==> src/rtl/instr_encoder_pkg.sv <==
// Shared constants for the RV32I program loader: request kinds, opcodes,
// error codes, loader states and immediate range helpers.
package instr_encoder_pkg;

  localparam logic [2:0] KIND_R   = 3'd0;
  localparam logic [2:0] KIND_I   = 3'd1;
  localparam logic [2:0] KIND_LW  = 3'd2;
  localparam logic [2:0] KIND_SW  = 3'd3;
  localparam logic [2:0] KIND_BEQ = 3'd4;
  localparam logic [2:0] KIND_JAL = 3'd5;

  // Same opcode values the single-cycle control decoder matches on.
  localparam logic [6:0] OP_R   = 7'b0110011;
  localparam logic [6:0] OP_I   = 7'b0010011;
  localparam logic [6:0] OP_LW  = 7'b0000011;
  localparam logic [6:0] OP_SW  = 7'b0100011;
  localparam logic [6:0] OP_BEQ = 7'b1100011;
  localparam logic [6:0] OP_JAL = 7'b1101111;

  localparam logic [1:0] ERR_NONE  = 2'd0;
  localparam logic [1:0] ERR_KIND  = 2'd1;
  localparam logic [1:0] ERR_RANGE = 2'd2;
  localparam logic [1:0] ERR_OVF   = 2'd3;

  typedef enum logic [2:0] {
    S_IDLE  = 3'd0,
    S_LOAD  = 3'd1,
    S_WRITE = 3'd2,
    S_DONE  = 3'd3,
    S_ERROR = 3'd4
  } state_e;

  // A 21-bit value fits N signed bits when all bits above N-1 copy the sign.
  function automatic logic fits_s12(input logic [20:0] imm);
    return (&imm[20:11]) | ~(|imm[20:11]);
  endfunction

  function automatic logic fits_s13(input logic [20:0] imm);
    return (&imm[20:12]) | ~(|imm[20:12]);
  endfunction

endpackage

==> src/rtl/instr_encoder_rv_encode.sv <==
// Combinational RV32I field-to-word encoder for the loader's opcode subset,
// flagging unknown kinds and unencodable immediates.
module rv_encode
  import instr_encoder_pkg::*;
(
  input  logic [2:0]  kind,
  input  logic [4:0]  rd,
  input  logic [4:0]  rs1,
  input  logic [4:0]  rs2,
  input  logic [2:0]  funct3,
  input  logic        funct7b5,
  input  logic [20:0] imm,
  output logic [31:0] word,
  output logic        illegal,
  output logic        range_err
);

  always_comb begin
    word      = '0;
    illegal   = 1'b0;
    range_err = 1'b0;
    case (kind)
      KIND_R: begin
        word = {1'b0, funct7b5, 5'b00000, rs2, rs1, funct3, rd, OP_R};
      end
      KIND_I: begin
        word = {imm[11:0], rs1, funct3, rd, OP_I};
        // Shift forms keep shamt in imm[4:0] but own the upper funct7 field.
        if (funct3 == 3'b001 || funct3 == 3'b101) begin
          word[31:25] = {1'b0, funct7b5, 5'b00000};
        end
        range_err = ~fits_s12(imm);
      end
      KIND_LW: begin
        word      = {imm[11:0], rs1, 3'b010, rd, OP_LW};
        range_err = ~fits_s12(imm);
      end
      KIND_SW: begin
        word      = {imm[11:5], rs2, rs1, 3'b010, imm[4:0], OP_SW};
        range_err = ~fits_s12(imm);
      end
      KIND_BEQ: begin
        word      = {imm[12], imm[10:5], rs2, rs1, funct3, imm[4:1], imm[11], OP_BEQ};
        range_err = ~fits_s13(imm) | imm[0];
      end
      KIND_JAL: begin
        word      = {imm[20], imm[10:1], imm[11], imm[19:12], rd, OP_JAL};
        range_err = imm[0];
      end
      default: begin
        illegal = 1'b1;
      end
    endcase
  end

endmodule

==> src/rtl/instr_encoder.sv <==
// Boot-time loader: accepts field-level requests, encodes them and writes
// the words sequentially into instruction memory, one every two cycles.
module instr_encoder
  import instr_encoder_pkg::*;
#(
  parameter int DEPTH_W = 6
) (
  input  logic               clk,
  input  logic               reset_n,
  input  logic               start,
  input  logic               in_valid,
  output logic               in_ready,
  input  logic [2:0]         in_kind,
  input  logic [4:0]         in_rd,
  input  logic [4:0]         in_rs1,
  input  logic [4:0]         in_rs2,
  input  logic [2:0]         in_funct3,
  input  logic               in_funct7b5,
  input  logic [20:0]        in_imm,
  input  logic               in_last,
  output logic               imem_we,
  output logic [DEPTH_W-1:0] imem_addr,
  output logic [31:0]        imem_wdata,
  output logic               busy,
  output logic               done,
  output logic [1:0]         err_code
);

  localparam logic [DEPTH_W-1:0] ADDR_MAX = '1;

  state_e             state_q, state_d;
  logic [DEPTH_W-1:0] addr_q,  addr_d;
  logic [31:0]        wdata_q, wdata_d;
  logic               last_q,  last_d;
  logic [1:0]         err_q,   err_d;

  logic [31:0] enc_word;
  logic        enc_illegal;
  logic        enc_range_err;

  rv_encode u_rv_encode (
    .kind      (in_kind),
    .rd        (in_rd),
    .rs1       (in_rs1),
    .rs2       (in_rs2),
    .funct3    (in_funct3),
    .funct7b5  (in_funct7b5),
    .imm       (in_imm),
    .word      (enc_word),
    .illegal   (enc_illegal),
    .range_err (enc_range_err)
  );

  always_comb begin
    state_d = state_q;
    addr_d  = addr_q;
    wdata_d = wdata_q;
    last_d  = last_q;
    err_d   = err_q;
    case (state_q)
      S_IDLE, S_DONE, S_ERROR: begin
        if (start) begin
          addr_d  = '0;
          err_d   = ERR_NONE;
          state_d = S_LOAD;
        end
      end
      S_LOAD: begin
        if (in_valid) begin
          if (enc_illegal) begin
            err_d   = ERR_KIND;
            state_d = S_ERROR;
          end else if (enc_range_err) begin
            err_d   = ERR_RANGE;
            state_d = S_ERROR;
          end else begin
            wdata_d = enc_word;
            last_d  = in_last;
            state_d = S_WRITE;
          end
        end
      end
      S_WRITE: begin
        // The address saturates at the top slot instead of wrapping to 0.
        if (last_q) begin
          state_d = S_DONE;
          if (addr_q != ADDR_MAX) addr_d = addr_q + DEPTH_W'(1);
        end else if (addr_q == ADDR_MAX) begin
          err_d   = ERR_OVF;
          state_d = S_ERROR;
        end else begin
          addr_d  = addr_q + DEPTH_W'(1);
          state_d = S_LOAD;
        end
      end
      default: state_d = S_IDLE;
    endcase
  end

  always_ff @(posedge clk or negedge reset_n) begin
    if (!reset_n) begin
      state_q <= S_IDLE;
      addr_q  <= '0;
      wdata_q <= '0;
      last_q  <= 1'b0;
      err_q   <= ERR_NONE;
    end else begin
      state_q <= state_d;
      addr_q  <= addr_d;
      wdata_q <= wdata_d;
      last_q  <= last_d;
      err_q   <= err_d;
    end
  end

  assign in_ready   = (state_q == S_LOAD);
  assign imem_we    = (state_q == S_WRITE);
  assign busy       = (state_q == S_LOAD) || (state_q == S_WRITE);
  assign done       = (state_q == S_DONE);
  assign err_code   = err_q;
  assign imem_addr  = addr_q;
  assign imem_wdata = wdata_q;

endmodule
==> config.mk <==
export PLATFORM = ihp-sg13g2
export DESIGN_NAME = instr_encoder
export DESIGN_NICKNAME = d
export VERILOG_FILES = /design/src/rtl/instr_encoder_pkg.sv /design/src/rtl/instr_encoder_rv_encode.sv /design/src/rtl/instr_encoder.sv
export SDC_FILE = /design/constraint.sdc
export NUM_CORES = 1
export LEC_CHECK = 0
export ABC_AREA = 1
export BUFFER_PORTS_ARGS = -buffer_cell sg13g2_buf_2
export CAP_MARGIN = 20
export CORE_UTILIZATION = 35
export CTS_BUF_LIST = sg13g2_buf_16
export CTS_CLUSTER_SIZE = 7
export DETAILED_ROUTE_END_ITERATION = 6
export GPL_TIMING_DRIVEN = 0
export HOLD_SLACK_MARGIN = 0.05
export PLACE_DENSITY = 0.63
export SYNTH_ARGS = -nofsm -noshare
export SYNTH_HDL_FRONTEND = slang
export SYNTH_SLANG_ARGS = --single-unit
==> constraint.sdc <==
create_clock -name clk -period 1.5 [get_ports clk]
set_clock_uncertainty 0.15 [all_clocks]
set_input_delay 0.3 -clock clk [delete_from_list [all_inputs] [get_ports clk]]
set_output_delay 0.3 -clock clk [all_outputs]
set_load 0.005 [all_outputs]
==> ihp-sg13g2_excerpts/config.mk <==
# Excerpt of ihp-sg13g2/config.mk
# The design's config.mk overrides what is set with ?=.
export DONT_USE_CELLS += \
sg13g2_lgcp_1 \
sg13g2_sighold \
sg13g2_slgcp_1 \
sg13g2_dfrbp_2
export IO_PLACER_V ?= Metal2
export IO_PLACER_H ?= Metal3
export MIN_ROUTING_LAYER    ?= Metal2
export MAX_ROUTING_LAYER    ?= Metal5
==> ihp-sg13g2_excerpts/tech.lef <==
# Excerpt of ihp-sg13g2/lef/sg13g2_tech.lef
LAYER Metal2
  TYPE ROUTING ;
  DIRECTION VERTICAL ;
  PITCH 0.48 ;
  WIDTH 0.20 ;
END Metal2
LAYER Metal3
  TYPE ROUTING ;
  DIRECTION HORIZONTAL ;
  PITCH 0.42 ;
  WIDTH 0.20 ;
END Metal3
LAYER Metal4
  TYPE ROUTING ;
  DIRECTION VERTICAL ;
  PITCH 0.48 ;
  WIDTH 0.20 ;
END Metal4
LAYER Metal5
  TYPE ROUTING ;
  DIRECTION HORIZONTAL ;
  PITCH 0.42 ;
  WIDTH 0.20 ;
END Metal5
# Excerpt of ihp-sg13g2/lef/sg13g2_stdcell.lef
SITE CoreSite
  CLASS CORE ;
  SIZE 0.48 BY 3.78 ;
END CoreSite
==> ihp-sg13g2_excerpts/setRC.tcl <==
# Excerpt of ihp-sg13g2/setRC.tcl
# kohm/um and pF/um, for estimates until the routed wires are extracted.
set_layer_rc -layer Metal2 -resistance 2.53519E-03 -capacitance 1.69121E-04
set_layer_rc -layer Metal3 -resistance 1.54329E-03 -capacitance 1.82832E-04
set_layer_rc -layer Metal4 -resistance 6.31424E-04 -capacitance 1.66454E-04
set_layer_rc -layer Metal5 -resistance 6.84051E-04 -capacitance 8.57431E-05
set_wire_rc -signal -resistance 2.07259E-03 -capacitance 1.73072E-04
set_wire_rc -clock -resistance 2.48603E-03 -capacitance 1.44812E-04
==> ihp-sg13g2_excerpts/cells.lib <==
/* Excerpt of the cell library that the flow read, with its values unchanged. Cells: for some kinds
   of gate, the type with the most total area after synthesis of the first run. Some cells of the
   worst setup path after synthesis of the first run are included. Delay tables are given for some
   arcs of that path, cut to the rows and columns near its slews and loads. Further tables are
   examples, with their first few index points only. Everything else is left out. */
/* ihp-sg13g2/lib/sg13g2_stdcell_typ_1p20V_25C.lib */
library (sg13g2_stdcell_typ_1p20V_25C) {
  delay_model : table_lookup;
  capacitive_load_unit (1,pf);
  leakage_power_unit : "1pW";
  time_unit : "1ns";
  voltage_unit : "1V";
  input_threshold_pct_fall : 50;
  input_threshold_pct_rise : 50;
  nom_temperature : 25;
  nom_voltage : 1.2;
  output_threshold_pct_fall : 50;
  output_threshold_pct_rise : 50;
  slew_lower_threshold_pct_fall : 20;
  slew_lower_threshold_pct_rise : 20;
  slew_upper_threshold_pct_fall : 80;
  slew_upper_threshold_pct_rise : 80;
  operating_conditions (sg13g2_stdcell_typ_1p20V_25C) {
    process : 1;
    temperature : 25;
    voltage : 1.2;
  }
  power_lut_template (POWER_7x7ds1) {
    variable_1 : input_transition_time;
    variable_2 : total_output_net_capacitance;
  }
  lu_table_template (TIMING_DELAY_7x7ds1) {
    variable_1 : input_net_transition;
    variable_2 : total_output_net_capacitance;
  }
  power_lut_template (passive_POWER_7x1ds1) {
    variable_1 : input_transition_time;
  }
  cell (sg13g2_buf_16) {
    area : 45.36;
    pin (X) {
      direction : "output";
      function : "A";
      max_capacitance : 4.8;
      timing () {
        related_pin : "A";
        timing_sense : positive_unate;
        timing_type : combinational;
        cell_fall (TIMING_DELAY_7x7ds1) {
          index_1 ("0.0186, 0.0966, 0.174");
          index_2 ("0.001, 0.3744");
          values ( \
            "0.0631229, 0.12956", \
            "0.100157, 0.167888", \
            "0.124746, 0.194519" \
          );
        }
      }
    }
    pin (A) {
      direction : "input";
      capacitance : 0.0170499;
      rise_capacitance : 0.0173358;
      fall_capacitance : 0.016764;
    }
  }
  cell (sg13g2_dfrbpq_1) {
    area : 48.9888;
    cell_leakage_power : 510.516;
    pin (Q) {
      direction : "output";
      function : "IQ";
      max_capacitance : 0.3;
    }
    pin (CLK) {
      direction : "input";
      capacitance : 0.00276968;
      rise_capacitance : 0.00296935;
      fall_capacitance : 0.00253673;
      internal_power () {
        rise_power (passive_POWER_7x1ds1) {
          index_1 ("0.0186, 0.0966");
          values ( \
            "0.0110468, 0.0106605" \
          );
        }
      }
    }
    pin (D) {
      direction : "input";
      capacitance : 0.00141962;
      rise_capacitance : 0.00140953;
      fall_capacitance : 0.00142972;
    }
    pin (RESET_B) {
      direction : "input";
      capacitance : 0.00508666;
      rise_capacitance : 0.00509659;
      fall_capacitance : 0.00507838;
    }
    ff (IQ,IQN) {
      clear : "RESET_B'";
      clocked_on : "CLK";
      next_state : "D";
    }
  }
  cell (sg13g2_inv_1) {
    area : 5.4432;
    cell_leakage_power : 63.0032;
    pin (Y) {
      direction : "output";
      function : "!(A)";
      max_capacitance : 0.3;
    }
    pin (A) {
      direction : "input";
      capacitance : 0.00286745;
      rise_capacitance : 0.0029192;
      fall_capacitance : 0.00281571;
    }
  }
  cell (sg13g2_inv_2) {
    area : 7.2576;
    pin (Y) {
      direction : "output";
      function : "!(A)";
      max_capacitance : 0.6;
      timing () {
        related_pin : "A";
        timing_sense : negative_unate;
        timing_type : combinational;
        cell_rise (TIMING_DELAY_7x7ds1) {
          index_1 ("0.0186, 0.0966");
          index_2 ("0.001, 0.0468");
          values ( \
            "0.0178818, 0.0843021", \
            "0.0336635, 0.126716" \
          );
        }
      }
    }
    pin (A) {
      direction : "input";
      capacitance : 0.00567488;
      rise_capacitance : 0.0057764;
      fall_capacitance : 0.00557335;
    }
  }
  cell (sg13g2_nand2_1) {
    area : 7.2576;
    cell_leakage_power : 81.2456;
    pin (Y) {
      direction : "output";
      function : "!(A*B)";
      max_capacitance : 0.3;
      timing () {
        related_pin : "B";
        timing_sense : negative_unate;
        timing_type : combinational;
        cell_fall (TIMING_DELAY_7x7ds1) {
          index_1 ("0.0186, 0.0966");
          index_2 ("0.001, 0.0234");
          values ( \
            "0.0350609, 0.128175", \
            "0.0596944, 0.16506" \
          );
        }
      }
      internal_power () {
        related_pin : "B";
        rise_power (POWER_7x7ds1) {
          index_1 ("0.0186, 0.0966, 0.174");
          index_2 ("0.001, 0.0234, 0.039");
          values ( \
            "0.00191815, 0.00206323, 0.00203896", \
            "0.00176814, 0.00192937, 0.00193448", \
            "0.00188254, 0.00186873, 0.00190522" \
          );
        }
      }
    }
    pin (A) {
      direction : "input";
      capacitance : 0.00288593;
      rise_capacitance : 0.00292764;
      fall_capacitance : 0.00284422;
    }
    pin (B) {
      direction : "input";
      capacitance : 0.00297812;
      rise_capacitance : 0.00309603;
      fall_capacitance : 0.0028602;
    }
  }
  cell (sg13g2_nand2_2) {
    area : 10.8864;
    pin (Y) {
      direction : "output";
      function : "!(A*B)";
      max_capacitance : 0.6;
      timing () {
        related_pin : "A";
        timing_sense : negative_unate;
        timing_type : combinational;
        cell_fall (TIMING_DELAY_7x7ds1) {
          index_1 ("0.0186, 0.0966, 0.174");
          index_2 ("0.001, 0.0468, 0.078");
          values ( \
            "0.027759, 0.128487, 0.194985", \
            "0.0486642, 0.169885, 0.237191", \
            "0.0604594, 0.205843, 0.277278" \
          );
        }
      }
    }
    pin (A) {
      direction : "input";
      capacitance : 0.00559162;
      rise_capacitance : 0.00568422;
      fall_capacitance : 0.00549903;
    }
    pin (B) {
      direction : "input";
      capacitance : 0.00571313;
      rise_capacitance : 0.00595231;
      fall_capacitance : 0.00547395;
    }
  }
  cell (sg13g2_nor2_2) {
    area : 10.8864;
    pin (Y) {
      direction : "output";
      function : "!(A+B)";
      max_capacitance : 0.3;
      timing () {
        related_pin : "A";
        timing_sense : negative_unate;
        timing_type : combinational;
        cell_rise (TIMING_DELAY_7x7ds1) {
          index_1 ("0.0186, 0.0966");
          index_2 ("0.001, 0.0234, 0.039");
          values ( \
            "0.0393946, 0.106203, 0.15156", \
            "0.0627281, 0.136898, 0.183051" \
          );
        }
      }
    }
    pin (A) {
      direction : "input";
      capacitance : 0.00580332;
      rise_capacitance : 0.0057576;
      fall_capacitance : 0.00584904;
    }
    pin (B) {
      direction : "input";
      capacitance : 0.00560432;
      rise_capacitance : 0.00575112;
      fall_capacitance : 0.00545751;
    }
  }
  cell (sg13g2_nor2b_1) {
    area : 9.072;
    pin (Y) {
      direction : "output";
      function : "!(A+!B_N)";
      max_capacitance : 0.3;
      timing () {
        related_pin : "B_N";
        timing_sense : positive_unate;
        timing_type : combinational;
        cell_fall (TIMING_DELAY_7x7ds1) {
          index_1 ("0.0186, 0.0966, 0.174");
          index_2 ("0.001, 0.0234, 0.039");
          values ( \
            "0.0589287, 0.112919, 0.147915", \
            "0.0923238, 0.147495, 0.182569", \
            "0.113054, 0.169206, 0.204346" \
          );
        }
      }
    }
    pin (A) {
      direction : "input";
      capacitance : 0.00292348;
      rise_capacitance : 0.00299738;
      fall_capacitance : 0.00284958;
    }
    pin (B_N) {
      direction : "input";
      capacitance : 0.00226593;
      rise_capacitance : 0.00229613;
      fall_capacitance : 0.00223574;
    }
  }
  cell (sg13g2_o21ai_1) {
    area : 9.072;
    cell_leakage_power : 126.64;
    pin (Y) {
      direction : "output";
      function : "!((A1+A2)*B1)";
      max_capacitance : 0.3;
      timing () {
        related_pin : "A1";
        timing_sense : negative_unate;
        timing_type : combinational;
        cell_rise (TIMING_DELAY_7x7ds1) {
          index_1 ("0.0186, 0.0966");
          index_2 ("0.001, 0.0234");
          values ( \
            "0.0668415, 0.223627", \
            "0.0953483, 0.256032" \
          );
        }
      }
    }
    pin (A1) {
      direction : "input";
      capacitance : 0.00337155;
      rise_capacitance : 0.00346418;
      fall_capacitance : 0.00327892;
    }
    pin (A2) {
      direction : "input";
      capacitance : 0.0033406;
      rise_capacitance : 0.00352754;
      fall_capacitance : 0.00315366;
    }
    pin (B1) {
      direction : "input";
      capacitance : 0.00320963;
      rise_capacitance : 0.00329962;
      fall_capacitance : 0.00311964;
    }
  }
}
* Cells and area after synthesis of the first run, for the excerpt's cell types
** Instances and area
- dfrbpq_1 :: number 42, total area 2057.5 um^2
- nand2_1 :: number 83, total area 602.4 um^2
- o21ai_1 :: number 39, total area 353.8 um^2
- inv_1 :: number 30, total area 163.3 um^2
- buf_16 :: number 3, total area 136.1 um^2
- nor2_2 :: number 11, total area 119.8 um^2
- inv_2 :: number 4, total area 29.0 um^2
- nor2b_1 :: number 3, total area 27.2 um^2
- nand2_2 :: number 2, total area 21.8 um^2
- other types (16) :: number 69, total area 705.3 um^2
- all cells :: number 286, total area 4216.2 um^2

* Worst setup path after synthesis of the first run, arc by arc
OpenSTA, ideal clock, no wires.
** Launch
- Path kind :: input to register
- Input arrival :: 0.3000 ns
** Arc by arc
- nor2_2 :: arc A to Y, edges fall to rise, input transition 0.0000 ns, fanout 1, load capacitance 0.0031 pF, arc delay 0.0399 ns
- nand2_1 :: arc B to Y, edges rise to fall, input transition 0.0286 ns, fanout 1, load capacitance 0.0055 pF, arc delay 0.0573 ns
- nor2b_2 :: arc A to Y, edges fall to rise, input transition 0.0450 ns, fanout 2, load capacitance 0.0058 pF, arc delay 0.0526 ns
- nand2_1 :: arc A to Y, edges rise to fall, input transition 0.0469 ns, fanout 1, load capacitance 0.0022 pF, arc delay 0.0440 ns
- nor2b_1 :: arc B_N to Y, edges fall to fall, input transition 0.0368 ns, fanout 1, load capacitance 0.0055 pF, arc delay 0.0777 ns
- nor2b_2 :: arc A to Y, edges fall to rise, input transition 0.0317 ns, fanout 1, load capacitance 0.0057 pF, arc delay 0.0484 ns
- nand2_2 :: arc A to Y, edges rise to fall, input transition 0.0438 ns, fanout 3, load capacitance 0.0113 pF, arc delay 0.0586 ns
- inv_2 :: arc A to Y, edges fall to rise, input transition 0.0495 ns, fanout 2, load capacitance 0.0059 pF, arc delay 0.0324 ns
- nand3_1 :: arc A to Y, edges rise to fall, input transition 0.0254 ns, fanout 1, load capacitance 0.0084 pF, arc delay 0.0917 ns
- buf_8 :: arc A to X, edges fall to fall, input transition 0.1041 ns, fanout 9, load capacitance 0.0812 pF, arc delay 0.1315 ns
- buf_16 :: arc A to X, edges fall to fall, input transition 0.0477 ns, fanout 10, load capacitance 0.0328 pF, arc delay 0.0826 ns
- o21ai_1 :: arc A1 to Y, edges fall to rise, input transition 0.0231 ns, fanout 1, load capacitance 0.0014 pF, arc delay 0.0714 ns
** End of the path
- Arrival time :: 1.0878 ns
- Data required time :: 1.2213 ns
- Setup slack :: 0.1334 ns

==> results of run 1 <==
placed cells by master, fill, tap and decap left out, types with 2 or more instances in the layout:
cell type,count
nor2b_2,3
nor2_2,13
buf_16,18
nor3_2,2
and3_1,2
inv_2,2
buf_1,20
a22oi_1,13
nand2_1,65
nor2_1,9
nor2b_1,2
a21oi_2,3
buf_8,7
buf_4,2
nand3_1,10
buf_2,89
nand2_2,20
inv_1,36
nand2b_1,6
dfrbpq_1,42
a21oi_1,8
o21ai_1,39
nand4_1,3
tightest hold or removal path, cell delays in order (launching register included):
cell      delay, ns
dfrbpq_1       0.17
nand2_1        0.04
nand2_1        0.04
worst max-delay path by stage:
stage	from	endpoint	depth (start not counted)
detailed placement	in_kind[1]	imem_wdata[7]	16
CTS	in_imm[16]	imem_wdata[17]	16
floorplan	in_imm[15]	imem_wdata[13]	12
global placement	in_kind[1]	imem_wdata[16]	14
global route	in_imm[17]	imem_wdata[10]	15
finish	in_imm[14]	imem_wdata[10]	15
synthesized netlist by cell type (all sizes together):
cell,n
nand2b,6
a21oi,11
and2,1
nand4,3
a22oi,13
o21ai,39
inv,34
nand2,85
a221oi,1
nand3,10
nor2b,5
nor2,22
nor3,2
buf,8
or2,1
and3,2
a21o,1
dfrbpq,42
logic make-up (layout without fill, tap and decap cells):
group | count (synthesis) | count (layout) | share of synthesized area, %
AND/OR/NAND/NOR | 137 | 137 | 26.6
AO/OA/AOI/OAI | 65 | 65 | 14.7
flip-flops | 42 | 42 | 48.8
buffers and inverters | 42 | 176 | 9.81
stage by stage:
stage	cells	worst slack [ns]	area, um^2	TNS (ns)
5_1_grt	420	-0.0638	6110	-1.03
2_1_floorplan	286	0.133	4220	0
3_3_place_gp	377	-0.0919	5040	-2.17
4_1_cts	421	0.000323	5840	0
6_report	420	-0.000722	6110	-0.00181
3_5_place_dp	390	-0.624	5140	-16.64
layout make-up:
class	count	area (um^2)
fillers	659	5480
flip-flops and latches	42	2060
clock inverters	6	32.7
multi-input cells	202	1850
clock buffers	9	408
plain buffers	8	221
inverters	34	207
repair buffers	119	1330
registers in the layout (all words and copies together), names as in the netlist:
signal	cells
err_code	2
last_q	1
imem_addr	6
imem_wdata	30
state_q	3
timing repair:
item,in CTS,in global routing
pin swaps,9,26
resized for setup,22,37
setup buffers,16,4
endpoints found under the setup margin,31,33
per-layer routing:
layer	wire length (um)	GRT usage [%]
Metal3	4700	10.8
Metal5	0	0
Metal2	5760	17.6
Metal4	319	0
power by group through the flow:
stage | clock network, mW | registers [mW] | logic [mW]
detailed placement | 0 | 2.28 | 1.14
global route | 1.32 | 2.32 | 1.42
finish | 1.25 | 2.28 | 1.27
CTS | 1.27 | 2.28 | 1.20
global placement | 0 | 2.28 | 1.11
floorplan | 0 | 2.27 | 0.569
==> results.ini, run 1 <==
[status]
status = finished with violations
violations = setup timing

[run]
drv_cap = 0

[power]
peakVddDrop_v = 0.0119
power_density_nw_per_um2 = 788
p_sw_share_pct = 24.3
power.total_mw = 4.81
power_switching_mw = 1.17
power_leakage_nw = 390
p_int_mw = 3.64
seqPwrFrac_pct = 47.4
clock_power_share_pct = 26.1
p_comb_share_pct = 26.5

[worst_setup_path]
worst_path_max_delay_cell = buf_8
timing.rr.end = imem_addr[2]
critPathRequiredTime_ns = 1.38
cp_max_fo = 8
r2r_cells = 9
cp_num_buf_inv = 6
critPathTopFamily = simple AND/OR/NAND/NOR gates
path_common_cell = buf_16
critPathKind = in2reg
end_kind = flop
reg2reg_slack_ns = 0.13
crit_arrival_ns = 1.38
timing.rr.start = state_q[2]
slowest_delay_ns = 0.12
startpoint_type = input pin
path_cells = buf_8, nand2_1, nor2_2, nand3_1, nand2_2, nor2b_2, nor2b_2, nand2_2, inv_2, nand3_1, buf_8, buf_16, buf_16, buf_16, o21ai_1

[hold_path]
hold_end = imem_wdata[23]
holdCritPathClass = reg2reg
worstHoldStart = imem_wdata[23]
whs_path_depth = 2

[die]
num_tap_cells = 0
io_pins = 92
initial_utilization_pct = 36.4
rows = 28
dieArea_um2 = 21000
die_w_um = 145
die-height_um = 145
core_region_area_um2 = 11600

[finish]
fin_util_pct = 52.7
drive_gt1_share_pct = 38.3
fin_nets = 464
n_antenna_cell = 0
syn2layout_area_growth_pct = 44.8

[global_route]
grt_max_degree = 9
gr-total-overflow = 0
grt_pass1_wl_mm = 15.9
grtUsageTotal_pct = 6.90
antenna_found_initial = 0
grt_pass1_vias = 2347

[placed_design]
hpwl_mm = 8.32
portBuffers = 91
gp_congestion = 0.549

[drt]
ant_nets = 0
num_vias = 2300
vias_per_cell = 5.48
drc = 0
drt_wl_total_mm = 10.8
drtIter0Drc = 136
route.detailed.wl_per_inst_um = 25.7
dr.pass1.iters = 4

[yosys]
seq_area_frac_synth_pct = 48.8
yosysWarnings = 1
postSynthCellCount = 286
yosys.area.top_type = dfrbpq_1
syn_area_um2 = 4220
synthTopCellsByArea = dfrbpq_1 (49%), nand2_1 (14%), o21ai_1 (8.4%)
syn-num-nets = 334
yosysTopAreaCellShare_pct = 48.8
ys_types = 25
syn_area_per_cell_um2 = 14.7
ys_seq_elements = 42

[cts]
clkTransAtPathRegs_ns = 0.02
cts.htree.levels = 3
cts_tree = done
post_cts_hold_buffer_count = 0
insertion_delay_ns = 0.16
root_buffer = buf_16
cts_buffers = 9
cts_sinks = 42
cts_buffer_depth = 2

[timing]
finalCritPeriodShare_pct = 100
rsz0062_at_grt = yes
timing.hold.ws_ns = 0.130
finalHoldViolCount = 0
max_freq_mhz = 666
setup_ws_ns = -0.000722
drv_fanout = 0
slew_viol_final = 0
max_slew.worst_pin.slew_ns = 0.296
fin_crit_ns = 1.50
slew_headroom_pct = 88.2
setup_violations = 3

Power figures use the tool's default switching activity.
==> run 2: changes to the inputs <==
--- a/config.mk
+++ b/config.mk
@@ -14,7 +14,7 @@
 export DETAILED_ROUTE_END_ITERATION = 6
 export GPL_TIMING_DRIVEN = 0
 export HOLD_SLACK_MARGIN = 0.05
-export PLACE_DENSITY = 0.63
+export PLACE_DENSITY_LB_ADDON = 0.3
 export SYNTH_ARGS = -nofsm -noshare
 export SYNTH_HDL_FRONTEND = slang
 export SYNTH_SLANG_ARGS = --single-unit
==> results.ini, run 2 (same netlist as run 1, synthesis figures left out) <==
[status]
status = finished with violations
violations = setup timing

[placed_design]
hpwl_mm = 8.18
gp_congestion = 0.550
portBuffers = 91

[drt]
num_vias = 2311
drc = 0
drtIter0Drc = 109
ant_nets = 0
drt_wl_total_mm = 10.5
route.detailed.wl_per_inst_um = 25.4
dr.pass1.iters = 5
vias_per_cell = 5.56

[finish]
drive_gt1_share_pct = 36.8
n_antenna_cell = 0
mostFrequentLayoutCell = buf_2
fin_nets = 460
fin_util_pct = 52.5
final_cell_mix = buf_2 (84), nand2_1 (68), dfrbpq_1 (42)
largest_reg_flops = 30
syn2layout_area_growth_pct = 44.1

[hold_path]
holdCritPathClass = in2reg

[cts]
clkTransAtPathRegs_ns = 0.02
cts_sinks = 42
post_cts_hold_buffer_count = 0
cts_buffers = 9
cts.htree.levels = 3
root_buffer = buf_16
cts_tree = done
cts_buffer_depth = 2
insertion_delay_ns = 0.16

[timing]
drv_fanout = 0
max_slew.worst_pin.slew_ns = 0.306
tns_ns = -0.0157
rsz0062_at_grt = yes
finalHoldViolCount = 0
setup_ws_ns = -0.0143
max_freq_mhz = 660
slew_headroom_pct = 87.8
fin_crit_ns = 1.51
setup_violations = 2
finalCritPeriodShare_pct = 101
slew_viol_final = 0

[run]
drv_cap = 0

[power]
power_leakage_nw = 389
clock_power_share_pct = 26.5
p_comb_share_pct = 25.9
p_int_mw = 3.64
power_switching_mw = 1.15
seqPwrFrac_pct = 47.6
peakVddDrop_v = 0.0136
p_sw_share_pct = 24.0
power_density_nw_per_um2 = 787

[worst_setup_path]
cp_max_fo = 8
critPathRequiredTime_ns = 1.38
end_kind = flop
startpoint_type = input pin
crit_arrival_ns = 1.39
critPathKind = in2reg

[global_route]
antenna_found_initial = 0
gr-total-overflow = 0
grt_pass1_vias = 2378
grt_max_degree = 9
grtUsageTotal_pct = 6.78
grt_pass1_wl_mm = 15.7

[die]
core_region_area_um2 = 11600
rows = 28
num_tap_cells = 0
initial_utilization_pct = 36.4
dieArea_um2 = 21000
io_pins = 92
die-height_um = 145
die_w_um = 145

==> run 2: cell types whose count changed in the layout (fill, tap and decap cells not counted), moves of 2 or more <==
cell / change
nand2_2: -3
a21oi_1: +3
inv_1: -2
nand2_1: +3
a21oi_2: -3
inv_4: +2
buf_2: -5
==> run 2: path summary, 6_finish.rpt <==
check	slack, ns	start	to	cells past startpoint
setup / recovery	-0.01	in_imm[19]	imem_wdata[11]	13
setup reg to reg	0.16	state_q[2]	err_code[0]	11
min in group asynchronous	0.34	reset_n	imem_wdata[29]	2
hold / removal	0.13	start	imem_addr[5]	2
hold reg to reg	0.13	imem_wdata[10]	imem_wdata[10]	2
max in group asynchronous	0.53	reset_n	imem_wdata[10]	3
==> run 2: layout make-up <==
| cell class | count | area (um^2) |
|---|---|---|
| inverter | 34 | 207 |
| timing repair buffer | 115 | 1310 |
| fill | 678 | 5500 |
| buffer | 8 | 243 |
| clock inverter | 6 | 32.7 |
| multi-input combinational | 202 | 1820 |
| clock buffer | 9 | 408 |
| sequential | 42 | 2060 |
==> run 2: per-layer routing <==
layer | vias to the layer above | global-route usage, % | wire length (um)
Metal1 | 1228 | - | -
Metal3 | 46 | 10.4 | 4430
Metal2 | 1037 | 17.6 | 5890
Metal5 | - | 0 | 0
Metal4 | 0 | 0 | 229
==> run 2: metrics by stage <==
step	std cells	total power [mW]	instance area (um^2)	setup WS [ns]	hold slack (ns)
4_1_cts	416	4.75	5800	0.00188	0.115
5_1_grt	416	5.03	6080	-0.0715	0.116
3_3_place_gp	377	3.39	5040	-0.105	0.126
6_report	416	4.78	6080	-0.0143	0.126
3_5_place_dp	391	3.43	5140	-0.685	0.130
2_1_floorplan	286	2.84	4220	0.133	0.116
==> run 2: power groups by stage <==
stage                     Combinational [mW]  Clock, mW  Sequential (mW)
after floorplan                        0.569          0             2.27
after global placement                  1.11          0             2.28
after detailed placement                1.15          0             2.28
after CTS                               1.20       1.28             2.27
after global routing                    1.39       1.33             2.32
final                                   1.24       1.27             2.28
==> run 2: repair_timing <==
item	in CTS	in global routing
setup buffers	10	4
endpoints found under the setup margin	31	33
pin swaps	10	20
gates resized for setup	25	33
==> run 2: worst max-delay path, stage by stage <==
cell,delay [ns]
buf_2,0.08
nor2_2,0.05
nor2b_2,0.11
nand2_1,0.06
nor2b_2,0.10
nor2b_2,0.06
nand2_2,0.08
inv_2,0.04
nand3_1,0.12
buf_8,0.15
buf_16,0.08
buf_16,0.07
o21ai_1,0.09
==> run 3: changes to the inputs <==
--- a/config.mk
+++ b/config.mk
@@ -9,10 +9,8 @@
 export BUFFER_PORTS_ARGS = -buffer_cell sg13g2_buf_2
 export CAP_MARGIN = 20
 export CORE_UTILIZATION = 35
-export CTS_BUF_LIST = sg13g2_buf_16
 export CTS_CLUSTER_SIZE = 7
 export DETAILED_ROUTE_END_ITERATION = 6
-export GPL_TIMING_DRIVEN = 0
 export HOLD_SLACK_MARGIN = 0.05
 export PLACE_DENSITY_LB_ADDON = 0.3
 export SYNTH_ARGS = -nofsm -noshare
==> results.ini, run 3 (same netlist as run 1, synthesis figures left out) <==
[die]
die_w_um = 145
dieArea_um2 = 21000
initial_utilization_pct = 36.4
die-height_um = 145
io_pins = 92
num_tap_cells = 0
core_region_area_um2 = 11600
rows = 28

[timing]
setup_ws_ns = 0.131
rsz0062_at_grt = no
tns_ns = 0
drv_fanout = 0
max_slew.worst_pin.slew_ns = 0.286
timing.hold.ws_ns = 0.0930
setup_violations = 0
finalCritPeriodShare_pct = 91.2
finalHoldViolCount = 0
fin_crit_ns = 1.37
slew_headroom_pct = 88.6
slew_viol_final = 0
max_freq_mhz = 731

[drt]
drt_wl_total_mm = 9.74
vias_per_cell = 5.31
drtIter0Drc = 108
drc = 0
dr.pass1.iters = 4
route.detailed.wl_per_inst_um = 22.8
ant_nets = 0
num_vias = 2269

[run]
drv_cap = 0

[worst_setup_path]
startpoint_type = flop
critPathRequiredTime_ns = 1.46
critPathKind = reg2reg
crit_arrival_ns = 1.33
end_kind = flop
cp_max_fo = 4
timing.rr.end = err_code[1]
reg2reg_slack_ns = 0.13
critPathTopFamily = simple AND/OR/NAND/NOR gates
path_cells = inv_2, nand2_1, nor2_2, buf_1, nand3_1, nand2_2, nor2_2, nor2_2, nand2_1, nand2_1, nand2_1
timing.rr.start = state_q[2]
slowest_delay_ns = 0.20
path_common_cell = nand2_1
worst_path_max_delay_cell = dfrbpq_1
cp_num_buf_inv = 2
r2r_cells = 11

[global_route]
grt_pass1_vias = 2420
grt_max_degree = 9
grt_pass1_wl_mm = 15.0
antenna_found_initial = 0
gr-total-overflow = 0
grtUsageTotal_pct = 6.34

[power]
seqPwrFrac_pct = 58.5
power_density_nw_per_um2 = 724
power_leakage_nw = 408
power_switching_mw = 1.00
p_int_mw = 2.89
p_sw_share_pct = 25.8
peakVddDrop_v = 0.00961
clock_power_share_pct = 12.7
p_comb_share_pct = 28.8
power.total_mw = 3.90

[cts]
clkTransAtPathRegs_ns = 0.05
cts.htree.levels = 3
insertion_delay_ns = 0.23
root_buffer = buf_4
cts_buffers = 9
cts_tree = done
cts_sinks = 42
cts_buffer_depth = 2

[status]
status = finished clean

[finish]
largest_reg_flops = 30
mostFrequentLayoutCell = buf_2
fin_nets = 471
syn2layout_area_growth_pct = 27.5
n_antenna_cell = 0
final_cell_mix = buf_2 (94), nand2_1 (83), dfrbpq_1 (42)
drive_gt1_share_pct = 30.7

[hold_path]
holdCritPathClass = in2reg
worstHoldStart = in_last
hold_end = last_q
whs_path_depth = 3

[placed_design]
gp_congestion = 0.530
hpwl_mm = 8.13
dp_slack_ns = -0.0569
portBuffers = 91

-- run 3: cell types whose count changed in the layout (fill, tap and decap cells not counted), moves of 2 or more --
| cell | change |
|---|---|
| buf_1 | +11 |
| inv_1 | +2 |
| buf_4 | +14 |
| nand2_2 | -15 |
| buf_8 | -6 |
| buf_2 | +10 |
| buf_16 | -19 |
| nor2_1 | +2 |
| nor2_2 | -2 |
| inv_4 | -3 |
| nand2_1 | +15 |
-- run 3: worst max-delay path by stage --
stage / startpoint / to / slack, ns / depth (start not counted)
2_1_floorplan: in_imm[15] / imem_wdata[13] / 0.13 / 12
3_3_place_gp: in_imm[15] / imem_wdata[10] / -0.004 / 13
3_5_place_dp: in_imm[15] / imem_wdata[19] / -0.06 / 13
4_1_cts: state_q[1] / busy / 0.06 / 5
5_1_grt: state_q[1] / err_code[1] / 0.02 / 10
6_report: state_q[2] / err_code[1] / 0.13 / 11
-- run 3: area by class of cell --
type | count | area (um^2)
fillers | 742 | 6210
flip-flops and latches | 42 | 2060
multi-input cells | 202 | 1750
repair buffers | 134 | 1220
inverters | 34 | 192
clock buffers | 9 | 131
clock inverters | 6 | 32.7
-- run 3: timing repair --
item / in CTS / in global routing
hold buffers: 1 / 0
resized for setup: 0 / 0
endpoints found under the setup margin: 0 / 3
hold endpoints to repair: 1 / 0
setup buffers: 0 / 7
-- run 3: tightest hold or removal path: cells and delay by family --
kind | cells | cell delay (ns)
AO/OA/AOI/OAI | 1 | 0.05
buffers and inverters | 2 | 0.09
-- run 3: routing by layer --
layer,wire length [um],vias to the layer above,track usage [%]
Metal3,4400,34,10.7
Metal2,5090,987,15.1
Metal4,252,0,0
Metal1,-,1248,-
Metal5,0,-,0
-- run 3: per-stage QoR --
stage | cells | area, um^2 | utilization (%)
6_report | 427 | 5380 | 46.4
4_1_cts | 420 | 5330 | 46.0
5_1_grt | 427 | 5380 | 46.4
3_3_place_gp | 404 | 5150 | 44.4
2_1_floorplan | 286 | 4220 | -
3_5_place_dp | 404 | 5150 | 44.4
-- run 3: power by group through the flow --
stage               clock (mW)  sequential, mW  combinational [mW]
floorplan                    0            2.27               0.569
global placement             0            2.30                1.08
detailed placement           0            2.30                1.10
CTS                      0.511            2.29                1.10
global route             0.560            2.32                1.27
finish                   0.496            2.28                1.12
